$ cat config.mk
export PLATFORM = asap7
export DESIGN_NAME = avalon_mm_arbiter_2to1_flat
export DESIGN_NICKNAME = d
export VERILOG_FILES = /design/src/rtl/avalon_mm_arbiter_2to1_if.sv /design/src/rtl/avalon_mm_arbiter_2to1.sv /design/src/flat_wrapper.sv
export SDC_FILE = /design/constraint.sdc
export NUM_CORES = 1
export LEC_CHECK = 0
export BUFFER_PORTS_ARGS = -buffer_cell BUFx2_ASAP7_75t_R
export CAP_MARGIN = 20
export CORE_MARGIN = 1
export CORE_UTILIZATION = 31
export CORNER = TC
export DETAILED_ROUTE_END_ITERATION = 6
export PLACE_DENSITY = 0.79
export SYNTH_ARGS = -nofsm -noshare
export SYNTH_HDL_FRONTEND = slang
export SYNTH_SLANG_ARGS = --single-unit
$ cat constraint.sdc
# times in ps, capacitances in fF
create_clock -name clk -period 430 [get_ports clk]
set_input_delay 129 -clock clk [delete_from_list [all_inputs] [get_ports clk]]
set_output_delay 129 -clock clk [all_outputs]
set_load 0.5 [all_outputs]
$ cat src/rtl/avalon_mm_arbiter_2to1_if.sv
`default_nettype none
// ============================================================================
//  Module   : avalon_mm_arbiter_2to1_if
//  Purpose  : Avalon-MM command/response bundle with pipelined read data and
//             write responses. The same interface type is used for both host
//             ports and the agent port of the 2:1 arbiter.
//  Modports : master - drives read/write/address/writedata/byteenable,
//                      samples waitrequest and the response signals.
//             slave  - the mirror image of master.
//  Signals  : read, write, address[ADDR_WIDTH], writedata[DATA_WIDTH],
//             byteenable[DATA_WIDTH/8], waitrequest, readdatavalid,
//             writeresponsevalid, readdata[DATA_WIDTH], response[2]
//  Revision : 1.0 - initial release
// ============================================================================
interface avalon_mm_arbiter_2to1_if #(
    parameter int DATA_WIDTH = 32,
    parameter int ADDR_WIDTH = 32
);
    logic                      read;
    logic                      write;
    logic [ADDR_WIDTH-1:0]     address;
    logic [DATA_WIDTH-1:0]     writedata;
    logic [DATA_WIDTH/8-1:0]   byteenable;
    logic                      waitrequest;
    logic                      readdatavalid;
    logic                      writeresponsevalid;
    logic [DATA_WIDTH-1:0]     readdata;
    logic [1:0]                response;

    modport master (
        output read, write, address, writedata, byteenable,
        input  waitrequest, readdatavalid, writeresponsevalid, readdata, response
    );

    modport slave (
        input  read, write, address, writedata, byteenable,
        output waitrequest, readdatavalid, writeresponsevalid, readdata, response
    );
endinterface
`default_nettype wire

$ cat src/rtl/avalon_mm_arbiter_2to1.sv
`default_nettype none
// ============================================================================
//  Module   : avalon_mm_arbiter_2to1
//  Purpose  : Round-robin arbiter sharing one Avalon-MM agent between two
//             Avalon-MM hosts. Commands pass through combinationally; the
//             issuing host of each accepted command is queued in an in-order
//             tag FIFO so pipelined read/write responses return to it.
//  Ports    : clk - clock, all state on the rising edge
//             rst - asynchronous active-high reset
//             h0  - host 0 (slave modport: the host drives commands in)
//             h1  - host 1 (slave modport)
//             a   - downstream agent (master modport)
//  Params   : DATA_WIDTH      - data width, multiple of 8
//             ADDR_WIDTH      - word address width
//             MAX_OUTSTANDING - tag FIFO depth, power of 2, >= 2
//  Revision : 1.0 - initial release
// ============================================================================
module avalon_mm_arbiter_2to1 #(
    parameter int DATA_WIDTH      = 32,
    parameter int ADDR_WIDTH      = 32,
    parameter int MAX_OUTSTANDING = 4
) (
    input  wire logic                  clk,
    input  wire logic                  rst,
    avalon_mm_arbiter_2to1_if.slave    h0,
    avalon_mm_arbiter_2to1_if.slave    h1,
    avalon_mm_arbiter_2to1_if.master   a
);

    localparam int c_ptr_w = $clog2(MAX_OUTSTANDING);
    localparam int c_cnt_w = c_ptr_w + 1;
    localparam int c_be_w  = DATA_WIDTH / 8;
    localparam logic [c_cnt_w-1:0] c_full_count = c_cnt_w'(MAX_OUTSTANDING);

    typedef enum logic [0:0] {
        S_IDLE   = 1'b0,
        S_LOCKED = 1'b1
    } state_t;

    // ------------------------------------------------------------------
    // State
    // ------------------------------------------------------------------
    state_t               r_state;
    logic                 r_owner;
    logic                 r_prio;
    logic                 r_tag [MAX_OUTSTANDING];
    logic [c_ptr_w-1:0]   r_wptr;
    logic [c_ptr_w-1:0]   r_rptr;
    logic [c_cnt_w-1:0]   r_count;

    // ------------------------------------------------------------------
    // Combinational signals
    // ------------------------------------------------------------------
    state_t               w_state_nxt;
    logic                 w_owner_nxt;
    logic                 w_req0;
    logic                 w_req1;
    logic                 w_full;
    logic                 w_empty;
    logic                 w_gnt_vld;
    logic                 w_gnt_id;
    logic                 w_sel_read;
    logic                 w_sel_write;
    logic [ADDR_WIDTH-1:0] w_sel_addr;
    logic [DATA_WIDTH-1:0] w_sel_wdata;
    logic [c_be_w-1:0]    w_sel_be;
    logic                 w_a_read;
    logic                 w_a_write;
    logic                 w_accept;
    logic                 w_push;
    logic                 w_rsp;
    logic                 w_pop;
    logic                 w_head;

    assign w_req0  = h0.read | h0.write;
    assign w_req1  = h1.read | h1.write;
    assign w_full  = (r_count == c_full_count);
    assign w_empty = (r_count == '0);

    // ------------------------------------------------------------------
    // Grant: combinational in IDLE, held by the owner register in LOCKED.
    // Reset forces "nothing granted" so no command leaks out while rst is
    // high, independent of the state registers.
    // ------------------------------------------------------------------
    always_comb begin
        w_gnt_vld = 1'b0;
        w_gnt_id  = 1'b0;
        if (!rst) begin
            case (r_state)
                S_IDLE: begin
                    if (!w_full && (w_req0 || w_req1)) begin
                        w_gnt_vld = 1'b1;
                        w_gnt_id  = (w_req0 && w_req1) ? r_prio : w_req1;
                    end
                end
                S_LOCKED: begin
                    w_gnt_vld = 1'b1;
                    w_gnt_id  = r_owner;
                end
                default: begin
                    w_gnt_vld = 1'b0;
                    w_gnt_id  = 1'b0;
                end
            endcase
        end
    end

    // Command mux; with no grant w_gnt_id is 0, so host 0's fields appear
    // on the agent bus while the strobes are held low.
    assign w_sel_read  = w_gnt_id ? h1.read       : h0.read;
    assign w_sel_write = w_gnt_id ? h1.write      : h0.write;
    assign w_sel_addr  = w_gnt_id ? h1.address    : h0.address;
    assign w_sel_wdata = w_gnt_id ? h1.writedata  : h0.writedata;
    assign w_sel_be    = w_gnt_id ? h1.byteenable : h0.byteenable;

    assign w_a_read  = w_gnt_vld & w_sel_read;
    assign w_a_write = w_gnt_vld & w_sel_write;
    assign w_accept  = (w_a_read | w_a_write) & ~a.waitrequest;
    assign w_push    = w_accept;

    assign a.read       = w_a_read;
    assign a.write      = w_a_write;
    assign a.address    = w_sel_addr;
    assign a.writedata  = w_sel_wdata;
    assign a.byteenable = w_sel_be;

    assign h0.waitrequest = (w_gnt_vld && !w_gnt_id) ? a.waitrequest : 1'b1;
    assign h1.waitrequest = (w_gnt_vld &&  w_gnt_id) ? a.waitrequest : 1'b1;

    // ------------------------------------------------------------------
    // FSM next state
    // ------------------------------------------------------------------
    always_comb begin
        w_state_nxt = r_state;
        w_owner_nxt = r_owner;
        case (r_state)
            S_IDLE: begin
                // A stalled grant is pinned to its host until accepted so
                // the agent sees a stable command for the whole stall.
                if ((w_a_read || w_a_write) && !w_accept) begin
                    w_state_nxt = S_LOCKED;
                    w_owner_nxt = w_gnt_id;
                end
            end
            S_LOCKED: begin
                if (w_accept) begin
                    w_state_nxt = S_IDLE;
                end
            end
            default: begin
                w_state_nxt = S_IDLE;
            end
        endcase
    end

    // ------------------------------------------------------------------
    // Response routing. Strobes arriving with an empty FIFO have no owner
    // and are dropped without touching the read pointer.
    // ------------------------------------------------------------------
    assign w_rsp  = a.readdatavalid | a.writeresponsevalid;
    assign w_pop  = w_rsp & ~w_empty & ~rst;
    assign w_head = r_tag[r_rptr];

    assign h0.readdata = a.readdata;
    assign h1.readdata = a.readdata;
    assign h0.response = a.response;
    assign h1.response = a.response;

    assign h0.readdatavalid      = w_pop & ~w_head & a.readdatavalid;
    assign h0.writeresponsevalid = w_pop & ~w_head & a.writeresponsevalid;
    assign h1.readdatavalid      = w_pop &  w_head & a.readdatavalid;
    assign h1.writeresponsevalid = w_pop &  w_head & a.writeresponsevalid;

    // ------------------------------------------------------------------
    // Sequential state
    // ------------------------------------------------------------------
    always_ff @(posedge clk or posedge rst) begin
        if (rst) begin
            r_state <= S_IDLE;
            r_owner <= 1'b0;
            r_prio  <= 1'b0;
        end else begin
            r_state <= w_state_nxt;
            r_owner <= w_owner_nxt;
            if (w_accept) begin
                r_prio <= ~w_gnt_id;
            end
        end
    end

    // Tag FIFO. Push cannot happen while full: IDLE withholds the grant and
    // LOCKED is only entered from a non-full IDLE, after which only pops occur.
    always_ff @(posedge clk or posedge rst) begin
        if (rst) begin
            for (int i = 0; i < MAX_OUTSTANDING; i++) begin
                r_tag[i] <= 1'b0;
            end
            r_wptr  <= '0;
            r_rptr  <= '0;
            r_count <= '0;
        end else begin
            if (w_push) begin
                r_tag[r_wptr] <= w_gnt_id;
                r_wptr        <= r_wptr + 1'b1;
            end
            if (w_pop) begin
                r_rptr <= r_rptr + 1'b1;
            end
            case ({w_push, w_pop})
                2'b10:   r_count <= r_count + 1'b1;
                2'b01:   r_count <= r_count - 1'b1;
                default: r_count <= r_count;
            endcase
        end
    end

endmodule
`default_nettype wire

$ cat src/flat_wrapper.sv
// flat-port wrapper written by rule: the top's interface ports become plain ports
module avalon_mm_arbiter_2to1_flat 
#(
    parameter int DATA_WIDTH      = 32,
    parameter int ADDR_WIDTH      = 32,
    parameter int MAX_OUTSTANDING = 4
)
  (clk, rst, h0_read, h0_write, h0_address, h0_writedata, h0_byteenable, h0_waitrequest, h0_readdatavalid, h0_writeresponsevalid, h0_readdata, h0_response, h1_read, h1_write, h1_address, h1_writedata, h1_byteenable, h1_waitrequest, h1_readdatavalid, h1_writeresponsevalid, h1_readdata, h1_response, a_read, a_write, a_address, a_writedata, a_byteenable, a_waitrequest, a_readdatavalid, a_writeresponsevalid, a_readdata, a_response);
  avalon_mm_arbiter_2to1_if #(.DATA_WIDTH(DATA_WIDTH), .ADDR_WIDTH(ADDR_WIDTH)) h0_i ();
  avalon_mm_arbiter_2to1_if #(.DATA_WIDTH(DATA_WIDTH), .ADDR_WIDTH(ADDR_WIDTH)) h1_i ();
  avalon_mm_arbiter_2to1_if #(.DATA_WIDTH(DATA_WIDTH), .ADDR_WIDTH(ADDR_WIDTH)) a_i ();
  input  wire logic clk;
  input  wire logic rst;
  input wire logic [$bits(h0_i.read)-1:0] h0_read;
  input wire logic [$bits(h0_i.write)-1:0] h0_write;
  input wire logic [$bits(h0_i.address)-1:0] h0_address;
  input wire logic [$bits(h0_i.writedata)-1:0] h0_writedata;
  input wire logic [$bits(h0_i.byteenable)-1:0] h0_byteenable;
  output wire logic [$bits(h0_i.waitrequest)-1:0] h0_waitrequest;
  output wire logic [$bits(h0_i.readdatavalid)-1:0] h0_readdatavalid;
  output wire logic [$bits(h0_i.writeresponsevalid)-1:0] h0_writeresponsevalid;
  output wire logic [$bits(h0_i.readdata)-1:0] h0_readdata;
  output wire logic [$bits(h0_i.response)-1:0] h0_response;
  input wire logic [$bits(h1_i.read)-1:0] h1_read;
  input wire logic [$bits(h1_i.write)-1:0] h1_write;
  input wire logic [$bits(h1_i.address)-1:0] h1_address;
  input wire logic [$bits(h1_i.writedata)-1:0] h1_writedata;
  input wire logic [$bits(h1_i.byteenable)-1:0] h1_byteenable;
  output wire logic [$bits(h1_i.waitrequest)-1:0] h1_waitrequest;
  output wire logic [$bits(h1_i.readdatavalid)-1:0] h1_readdatavalid;
  output wire logic [$bits(h1_i.writeresponsevalid)-1:0] h1_writeresponsevalid;
  output wire logic [$bits(h1_i.readdata)-1:0] h1_readdata;
  output wire logic [$bits(h1_i.response)-1:0] h1_response;
  output wire logic [$bits(a_i.read)-1:0] a_read;
  output wire logic [$bits(a_i.write)-1:0] a_write;
  output wire logic [$bits(a_i.address)-1:0] a_address;
  output wire logic [$bits(a_i.writedata)-1:0] a_writedata;
  output wire logic [$bits(a_i.byteenable)-1:0] a_byteenable;
  input wire logic [$bits(a_i.waitrequest)-1:0] a_waitrequest;
  input wire logic [$bits(a_i.readdatavalid)-1:0] a_readdatavalid;
  input wire logic [$bits(a_i.writeresponsevalid)-1:0] a_writeresponsevalid;
  input wire logic [$bits(a_i.readdata)-1:0] a_readdata;
  input wire logic [$bits(a_i.response)-1:0] a_response;
  assign h0_i.read = h0_read;
  assign h0_i.write = h0_write;
  assign h0_i.address = h0_address;
  assign h0_i.writedata = h0_writedata;
  assign h0_i.byteenable = h0_byteenable;
  assign h0_waitrequest = h0_i.waitrequest;
  assign h0_readdatavalid = h0_i.readdatavalid;
  assign h0_writeresponsevalid = h0_i.writeresponsevalid;
  assign h0_readdata = h0_i.readdata;
  assign h0_response = h0_i.response;
  assign h1_i.read = h1_read;
  assign h1_i.write = h1_write;
  assign h1_i.address = h1_address;
  assign h1_i.writedata = h1_writedata;
  assign h1_i.byteenable = h1_byteenable;
  assign h1_waitrequest = h1_i.waitrequest;
  assign h1_readdatavalid = h1_i.readdatavalid;
  assign h1_writeresponsevalid = h1_i.writeresponsevalid;
  assign h1_readdata = h1_i.readdata;
  assign h1_response = h1_i.response;
  assign a_read = a_i.read;
  assign a_write = a_i.write;
  assign a_address = a_i.address;
  assign a_writedata = a_i.writedata;
  assign a_byteenable = a_i.byteenable;
  assign a_i.waitrequest = a_waitrequest;
  assign a_i.readdatavalid = a_readdatavalid;
  assign a_i.writeresponsevalid = a_writeresponsevalid;
  assign a_i.readdata = a_readdata;
  assign a_i.response = a_response;
  avalon_mm_arbiter_2to1 #(.DATA_WIDTH(DATA_WIDTH), .ADDR_WIDTH(ADDR_WIDTH), .MAX_OUTSTANDING(MAX_OUTSTANDING)) u_core (.clk(clk), .rst(rst), .h0(h0_i), .h1(h1_i), .a(a_i));
endmodule
==> results.json, run 1 <==
{
  "status": "complete, but fails checks",
  "violations": "setup timing",
  "yosys_warnings": 1,
  "grt_max_degree": 40,
  "synth_area_um2": 31.2,
  "cts_tree": "built",
  "crit_end": "a_writedata[1]",
  "r2r_start": "u_core.r_count[0]$_DFFE_PP0P_",
  "dp_hpwl_um": 907,
  "die_y_um": 12.0,
  "drc": 0,
  "start_util_pct": 32.1,
  "fp.dieArea_um2": 145,
  "nNetsFinal": 673,
  "startpoint_type": "input port",
  "ys_ff_latch": 14,
  "grt_pass1_vias": 3492,
  "final_cell_mix": "BUFx2, AO21x1, AND2x2",
  "fin_crit_sh_pct": 110,
  "hold_class": "reg2reg",
  "p_leak_uw": 0.0455,
  "clk_pin_slew_ps": 25,
  "core_region_area_um2": 97.1,
  "cts_buffer_depth": 2,
  "slew_headroom_pct": 81.1,
  "ant_nets": 0,
  "cts_buffers": 3,
  "layout_commonest_cell": "BUFx2",
  "gp_congestion": 0.575,
  "pin_count": 323,
  "r2r_end": "u_core.r_tag[1]$_DFFE_PP0P_",
  "fmax_mhz": 2110,
  "worstHoldStart": "u_core.r_tag[2]$_DFFE_PP0P_",
  "syn_avg_cell_area_um2": 0.0997,
  "wl_m2_um": 344,
  "crit_start": "h1_write",
  "areaGrowthSynthToFinish_pct": 57.4,
  "drive_above_1_share_pct": 69.2,
  "p_per_area_mw_per_mm2": 11600,
  "drt_iter0_markers": 61,
  "clock_sinks": 14,
  "via_per_inst": 6.04,
  "clkLatencyLatePin_ps": 43,
  "die_x_um": 12.0,
  "seq_area_frac_synth_pct": 17.0,
  "fin_area_um2": 49.1,
  "cts_max_level": 1,
  "syn_inst": 313,
  "crit_path_end_kind": "primary output",
  "wl_per_cell_um": 1.93,
  "setup_viol": 70,
  "yosys.cell_types.count": 24,
  "wl_um": 1090,
  "setup_tns_ps": -2492,
  "irDropWorstVdd_mv": 2.93,
  "clock-root-buffer": "BUFx2",
  "path_class": "in2out",
  "rows": 36,
  "via_count": 3415,
  "dpl_cell_area_um2": 46.3,
  "dr_wl_m4_um": 169,
  "grt-ovfl-total": 0,
  "required_ps": 301,
  "antenna_cells": 0,
  "fin_ws_ps": -43.2,
  "critPathArrivalTime_ps": 344,
  "maxSlewViolCount": 0,
  "hold_viol": 0,
  "portBuffers": 220,
  "maxCapViolCount": 0,
  "period_minus_slack_ps": 473,
  "r2r_setup_slack_ps": 47,
  "rsz0062_at_grt": "true",
  "rr_worst_depth": 12,
  "dr_wl_m3_um": 458,
  "clock_skew_ps": 3.80,
  "crit_fanout": 31,
  "grt_pass1_wl_um": 1660,
  "firstDrtPassIters": 2,
  "worstMarginPinSlew_ps": 60.6,
  "groute.usage.overall_pct": 8.60
}
-- Yosys cell counts --
| cell | n | area share [%] |
|---|---|---|
| BUFx6f | 2 | 0.93 |
| AND2x2 | 71 | 20 |
| NOR2x1 | 6 | 1.7 |
| AOI211x1 | 1 | 0.56 |
| AO21x1 | 74 | 21 |
| INVx1 | 9 | 1.3 |
| DFFASRHQNx1 | 14 | 17 |
| OR2x2 | 2 | 0.56 |
| OA211x2 | 2 | 0.75 |
| OAI22x1 | 2 | 0.93 |
| NAND2x1 | 4 | 1.1 |
| OA21x2 | 7 | 2.3 |
| XNOR2x1 | 2 | 1.1 |
| AND3x1 | 8 | 2.2 |
| AOI21x1 | 3 | 1.1 |
| AO22x1 | 1 | 0.42 |
| AND4x1 | 1 | 0.33 |
| OR4x1 | 4 | 1.3 |
| AO32x1 | 1 | 0.37 |
| TIEHIx1 | 1 | 0.14 |
| OR3x1 | 4 | 1.1 |
| BUFx2 | 84 | 20 |
| XNOR2x2 | 5 | 2.6 |
| OAI21x1 | 5 | 1.9 |
-- area by class of cell --
type	instances	area, µm²
fillers	481	48.0
inverters	9	0.394
repair buffers	249	20.8
flip-flops and latches	14	5.31
multi-input cells	203	19.5
clock buffers	4	0.394
tie cells	14	0.612
well taps	72	2.10
-- flip-flops by register name (all words and copies together) (netlist names) --
| register | flops |
|---|---|
| u_core.r_state | 1 |
| u_core.r_tag | 4 |
| u_core.r_wptr | 2 |
| u_core.r_rptr | 2 |
| u_core.r_owner | 1 |
| u_core.r_count | 3 |
| u_core.r_prio | 1 |
-- how the worst min path moves through the flow --
stage | to | cells past startpoint
detailed placement | u_core.r_tag[2]$_DFFE_PP0P_ | 1
finish | u_core.r_tag[2]$_DFFE_PP0P_ | 1
global route | u_core.r_tag[2]$_DFFE_PP0P_ | 1
CTS | u_core.r_tag[2]$_DFFE_PP0P_ | 1
global placement | u_core.r_tag[2]$_DFFE_PP0P_ | 1
floorplan | u_core.r_tag[2]$_DFFE_PP0P_ | 1
-- cell families after synthesis --
kind of cell	synth area share, %
other	0.140
XOR/XNOR	3.69
AO/OA/AOI/OAI	29.1
buffers and inverters	21.8
AND/OR/NAND/NOR	28.3
flip-flops	17.0
-- critical path: stages --
cell and delay [ps]:
BUFx12f 13, OA21x2 22, OA211x2 38, OA21x2 38
BUFx12f 28, AND2x2 27, AO21x1 22, BUFx2 19
-- repair_timing --
item | in CTS | in global routing
pin swaps | 3 | 15
setup endpoints to repair | 70 | 72
setup buffers | 2 | 2
resized for setup | 24 | 16
hold buffers | 0 | 0
gates cloned | 3 | 1
-- through the flow --
stage                     power (µW)  utilization, %  setup WS, ps  hold slack, ps  cells
after floorplan                  367               -         -4.16            55.5    326
after global placement           494            47.6         -43.2            57.6    555
after detailed placement         499            47.6         -45.3            57.9    555
after CTS                        570            50.1         -38.1            56.7    564
after global routing             597            50.6         -46.1            58.3    565
final                            571            50.6         -43.2            56.5    565
-- per-layer routing --
| metal | vias up | share of wire, % | GRT usage [%] |
|---|---|---|---|
| M1 | 1310 | - | - |
| M2 | 1609 | 32 | 16.5 |
| M3 | 284 | 42 | 16.3 |
| M4 | 168 | 16 | 5.05 |
| M5 | 44 | 9.0 | 3.62 |
| M6 | 0 | 1.5 | 1.46 |
| M7 | - | 0 | 0 |
-- power breakdown --
group | internal [µW] | switching (µW)
logic | 279 | 174
clock network | 14.9 | 12.7
registers | 67.8 | 21.3
Note: power is estimated with default switching activity, not from simulation.
==> run 2, diff against run 1 <==
--- a/config.mk
+++ b/config.mk
@@ -7,7 +7,7 @@
 export LEC_CHECK = 0
 export BUFFER_PORTS_ARGS = -buffer_cell BUFx2_ASAP7_75t_R
 export CAP_MARGIN = 20
-export CORE_MARGIN = 1
+export CORE_MARGIN = 2
 export CORE_UTILIZATION = 31
 export CORNER = TC
 export DETAILED_ROUTE_END_ITERATION = 6
==> results.json, run 2 (synthesis results as in run 1) <==
{
  "r2r_setup_slack_ps": 28,
  "layout_commonest_cell": "BUFx2",
  "ant_nets": 0,
  "hold_viol": 0,
  "cts_hold_buf": 0,
  "crit_chain": "BUFx12f > OA21x2 > OA211x2 > OA21x2 > BUFx12f > AND2x2 > AO21x1 > BUFx2",
  "worst_path_max_delay_cell": "OA211x2",
  "grt_pass1_vias": 3282,
  "setup_viol": 71,
  "p_leak_uw": 0.0445,
  "irDropWorstVdd_mv": 2.70,
  "m4_usage_pct": 6.04,
  "slew_headroom_pct": 80.3,
  "clkLatencyLatePin_ps": 43,
  "grt_max_degree": 36,
  "grt-busiest-layer": "M2",
  "firstDrtPassIters": 3,
  "largest-register": "u_core.r_tag",
  "nFillCells": 486,
  "grt_use_m2_pct": 13.7,
  "required_ps": 301,
  "maxCapViolCount": 0,
  "clock_skew_ps": 3.66,
  "rows": 36,
  "largest_reg_flops": 4,
  "fmax_mhz": 2100,
  "fin_ws_ps": -46.9,
  "areaGrowthSynthToFinish_pct": 56.0,
  "clock-root-buffer": "BUFx2",
  "wl_um": 1300,
  "cp_top_family": "compound AO/OA/AOI/OAI gates",
  "cts_buffers": 3,
  "r2r_start": "u_core.r_count[1]$_DFFE_PP0P_",
  "groute.usage.overall_pct": 7.26,
  "reg_top3": "u_core.r_tag (4), u_core.r_count (3)",
  "nNetsFinal": 673,
  "gp_congestion": 0.563,
  "cp.depth": 8,
  "fin_crit_sh_pct": 111,
  "stdcell_count": 565,
  "cts_max_level": 1,
  "rsz0062_at_grt": "true",
  "r2r_end": "u_core.r_tag[1]$_DFFE_PP0P_",
  "drt_iter0_markers": 54,
  "cts_tree": "built",
  "place_inst": 557,
  "dp_hpwl_um": 1150,
  "fp.dieArea_um2": 197,
  "maxSlewViolCount": 0,
  "crit_start": "h1_write",
  "grt-ovfl-total": 0,
  "drc": 0,
  "cpPeakStageDelay_ps": 38,
  "wl_per_cell_um": 2.29,
  "drive_above_1_share_pct": 69.4,
  "path_class": "in2out",
  "portBuffers": 220,
  "via_per_inst": 6.24,
  "clock_sinks": 14,
  "die_y_um": 14.0,
  "cts_buffer_depth": 2,
  "status": "complete, but fails checks",
  "hold_class": "reg2reg",
  "p_per_area_mw_per_mm2": 11600,
  "die_x_um": 14.0,
  "violations": "setup timing",
  "crit_path_end_kind": "primary output",
  "crit_fanout": 30,
  "pin_count": 323,
  "hold_slack_ps": 56.3,
  "grt_pass1_wl_um": 1850,
  "final_cell_mix": "BUFx2, AO21x1, AND2x2",
  "crit_buf_inv": 3,
  "clk_pin_slew_ps": 26,
  "setup_tns_ps": -2777,
  "worstMarginPinSlew_ps": 63.0,
  "critPathArrivalTime_ps": 348,
  "start_util_pct": 32.3,
  "via_count": 3526,
  "rr_worst_depth": 13,
  "crit_end": "a_writedata[1]",
  "fin_util_pct": 50.4,
  "period_minus_slack_ps": 477,
  "startpoint_type": "input port",
  "core_region_area_um2": 96.6,
  "antenna_cells": 0,
  "use_m3_pct": 12.3
}
-- run 2: cell count changes in the layout (fill, tap and decap cells not counted) --
cell,before,now
BUFx3,33,32
BUFx2,205,208
BUFx24,1,0
AO21x2,0,1
BUFx12f,5,7
BUFx8,3,1
BUFx16f,1,0
AO21x1,74,73
-- run 2: final cells by class --
type | instances | area (µm²) | share of cell area (%)
Inverter | 9 | 0.394 | 0.809
Timing Repair Buffer | 249 | 20.3 | 41.7
Tap cell | 72 | 2.10 | 4.31
Sequential cell | 14 | 5.31 | 10.9
Tie cell | 14 | 0.612 | 1.26
Clock buffer | 4 | 0.394 | 0.809
Multi-Input combinational cell | 203 | 19.6 | 40.2
-- run 2: worst min path at each step --
stage	to	slack, ps	cells after the start	from
after floorplan	u_core.r_tag[2]$_DFFE_PP0P_	55	1	u_core.r_tag[2]$_DFFE_PP0P_
after global placement	u_core.r_tag[2]$_DFFE_PP0P_	57	1	u_core.r_tag[2]$_DFFE_PP0P_
after global routing	u_core.r_tag[2]$_DFFE_PP0P_	58	1	u_core.r_tag[2]$_DFFE_PP0P_
after CTS	u_core.r_tag[2]$_DFFE_PP0P_	56	1	u_core.r_tag[2]$_DFFE_PP0P_
final	u_core.r_tag[2]$_DFFE_PP0P_	56	1	u_core.r_tag[2]$_DFFE_PP0P_
after detailed placement	u_core.r_tag[2]$_DFFE_PP0P_	58	1	u_core.r_tag[2]$_DFFE_PP0P_
-- run 2: power by group --
part	leakage, µW	total, µW	internal, µW	switching (µW)
registers	0.00252	89.5	67.8	21.6
logic	0.0415	446	271	175
clock network	0.000443	28.1	14.9	13.1
total	0.0445	564	354	210
-- run 2: through the flow --
stage | worst slack, ps | power (µW) | area (µm²)
after floorplan | -4.16 | 367 | 32.2
after global placement | -45.0 | 494 | 46.1
after detailed placement | -46.4 | 500 | 46.1
after CTS | -41.3 | 557 | 48.1
after global routing | -52.2 | 590 | 48.7
final | -46.9 | 564 | 48.7
-- run 2: routing by layer --
metal | vias to the layer above | wire length [µm]
M7 | - | 0
M2 | 1683 | 425
M6 | 0 | 14
M3 | 332 | 482
M1 | 1311 | -
M5 | 47 | 129
M4 | 153 | 245
-- run 2: repair_timing --
| item | in CTS | in global routing |
|---|---|---|
| endpoints found under the setup margin | 70 | 71 |
| pin swaps | 2 | 9 |
| cloned | 0 | 0 |
| setup buffers | 1 | 4 |
| gates resized for setup | 30 | 12 |
==> run 3, diff against run 2 <==
==> constraint.sdc (replaced) <==
# times in ps, capacitances in fF
create_clock -name clk -period 430 [get_ports clk]
set_input_delay 43 -clock clk [delete_from_list [all_inputs] [get_ports clk]]
set_output_delay 43 -clock clk [all_outputs]
set_load 0.5 [all_outputs]
==> results.json, run 3 (synthesis results as in run 1) <==
{
  "dr_wl_m4_um": 218,
  "hold_class": "in2async",
  "fin_ws_ps": 9.73,
  "maxCapViolCount": 0,
  "rows": 36,
  "r2r_start": "u_core.r_count[0]$_DFFE_PP0P_",
  "clk_pin_slew_ps": 24,
  "nFillCells": 513,
  "hold_viol": 0,
  "cts_max_level": 1,
  "groute.usage.overall_pct": 7.06,
  "cpPeakStageDelay_ps": 77,
  "crit_path_end_kind": "primary output",
  "path_class": "reg2out",
  "crit_chain": "NAND2x1 > OA211x2 > OA21x2 > BUFx6f > AND2x2 > AO21x1 > BUFx2",
  "wl_m2_um": 403,
  "fmax_mhz": 2380,
  "period_minus_slack_ps": 420,
  "start_util_pct": 32.3,
  "startpoint_type": "flip-flop",
  "r2r_end": "u_core.r_count[2]$_DFFE_PP0P_",
  "wl_um": 1260,
  "wl_per_cell_um": 2.32,
  "grt-ovfl-total": 0,
  "die_x_um": 14.0,
  "areaGrowthSynthToFinish_pct": 42.2,
  "fin_area_um2": 44.4,
  "setup_viol": 0,
  "cts_buffers": 3,
  "cts_buffer_depth": 2,
  "fin_util_pct": 46.0,
  "required_ps": 387,
  "setup_tns_ps": 0,
  "drive_above_1_share_pct": 67.4,
  "p_per_area_mw_per_mm2": 11000,
  "crit_buf_inv": 2,
  "pin_count": 323,
  "largest-register": "u_core.r_tag",
  "core_region_area_um2": 96.6,
  "clock-root-buffer": "BUFx2",
  "critPathArrivalTime_ps": 377,
  "maxUsedRoutingLayer": "M6",
  "die_y_um": 14.0,
  "grt_pass1_vias": 3149,
  "maxSlewViolCount": 0,
  "fp.dieArea_um2": 197,
  "dp_hpwl_um": 1110,
  "dpl_cell_area_um2": 43.9,
  "nNetsFinal": 651,
  "via_count": 3335,
  "place_ws_ps": 72.7,
  "grt_max_degree": 67,
  "rsz0062_at_grt": "false",
  "layout_commonest_cell": "BUFx2",
  "r2r_setup_slack_ps": 81,
  "clkLatencyLatePin_ps": 42,
  "fin_crit_sh_pct": 97.7,
  "largest_reg_flops": 4,
  "ant_nets": 0,
  "clock_sinks": 14,
  "reg_top3": "u_core.r_tag (4), u_core.r_count (3)",
  "dr_wl_m3_um": 452,
  "slew_headroom_pct": 60.3,
  "gp_congestion": 0.553,
  "antenna_cells": 0,
  "worstMarginPinSlew_ps": 127,
  "crit_fanout": 66,
  "post_cts_resize_count": 0,
  "drt_iter0_markers": 76,
  "status": "completed",
  "clock_skew_ps": 2.63,
  "final_cell_mix": "BUFx2, AO21x1, AND2x2",
  "grt_pass1_wl_um": 1800,
  "p_leak_uw": 0.0372,
  "rr_worst_depth": 7,
  "portBuffers": 220,
  "worst_path_max_delay_cell": "DFFASRHQNx1",
  "cp_top_family": "compound AO/OA/AOI/OAI gates",
  "via_per_inst": 6.15,
  "drc": 0,
  "irDropWorstVdd_mv": 2.77,
  "cts_tree": "built",
  "firstDrtPassIters": 3
}
[run 3: layout make-up]
cell class	count	area, µm²	share of cell area [%]
tap	72	2.10	4.73
sequential	14	5.31	12.0
multi-input combinational	203	19.0	42.9
timing repair buffer	227	16.7	37.6
inverter	9	0.394	0.887
tie	14	0.612	1.38
clock buffer	3	0.219	0.493
[run 3: through the flow]
stage          hold WS [ps]  power [µW]  cells
2_1_floorplan          53.3         354    326
3_3_place_gp           57.1         460    536
3_5_place_dp           58.5         465    536
4_1_cts                28.1         484    539
5_1_grt                28.6         511    542
6_report               27.0         486    542
[run 3: worst max path at each step]
stage / from / depth (start not counted) / slack (ps) / end
2_1_floorplan: u_core.r_state$_DFF_PP0_ / 9 / 89 / u_core.r_count[2]$_DFFE_PP0P_
3_3_place_gp: u_core.r_state$_DFF_PP0_ / 7 / 79 / u_core.r_count[2]$_DFFE_PP0P_
3_5_place_dp: u_core.r_state$_DFF_PP0_ / 7 / 73 / u_core.r_count[2]$_DFFE_PP0P_
4_1_cts: u_core.r_state$_DFF_PP0_ / 7 / 24 / a_address[15]
5_1_grt: u_core.r_count[0]$_DFFE_PP0P_ / 7 / 0.5 / a_writedata[2]
6_report: u_core.r_count[0]$_DFFE_PP0P_ / 7 / 10 / a_writedata[6]
[run 3: where the power goes]
part	leakage [µW]	switching, µW	internal [µW]
Clock	0.000205	11.7	7.24
Combinational	0.0345	160	215
Sequential	0.00252	24.3	67.9
[run 3: tightest hold or removal path, cell delays in order]
cell	delay [ps]
BUFx2	18
INVx1	11
BUFx3	31
[run 3: per-layer routing]
metal	up-vias	GRT usage (%)
M1	1265	-
M4	164	4.93
M5	57	4.72
M7	-	0
M6	0	1.09
M2	1527	13.6
M3	322	11.4
[run 3: what timing repair did]
item | CTS | global route
hold buffers | 0 | 0
setup endpoints to repair | 0 | 22
setup buffers | 0 | 3
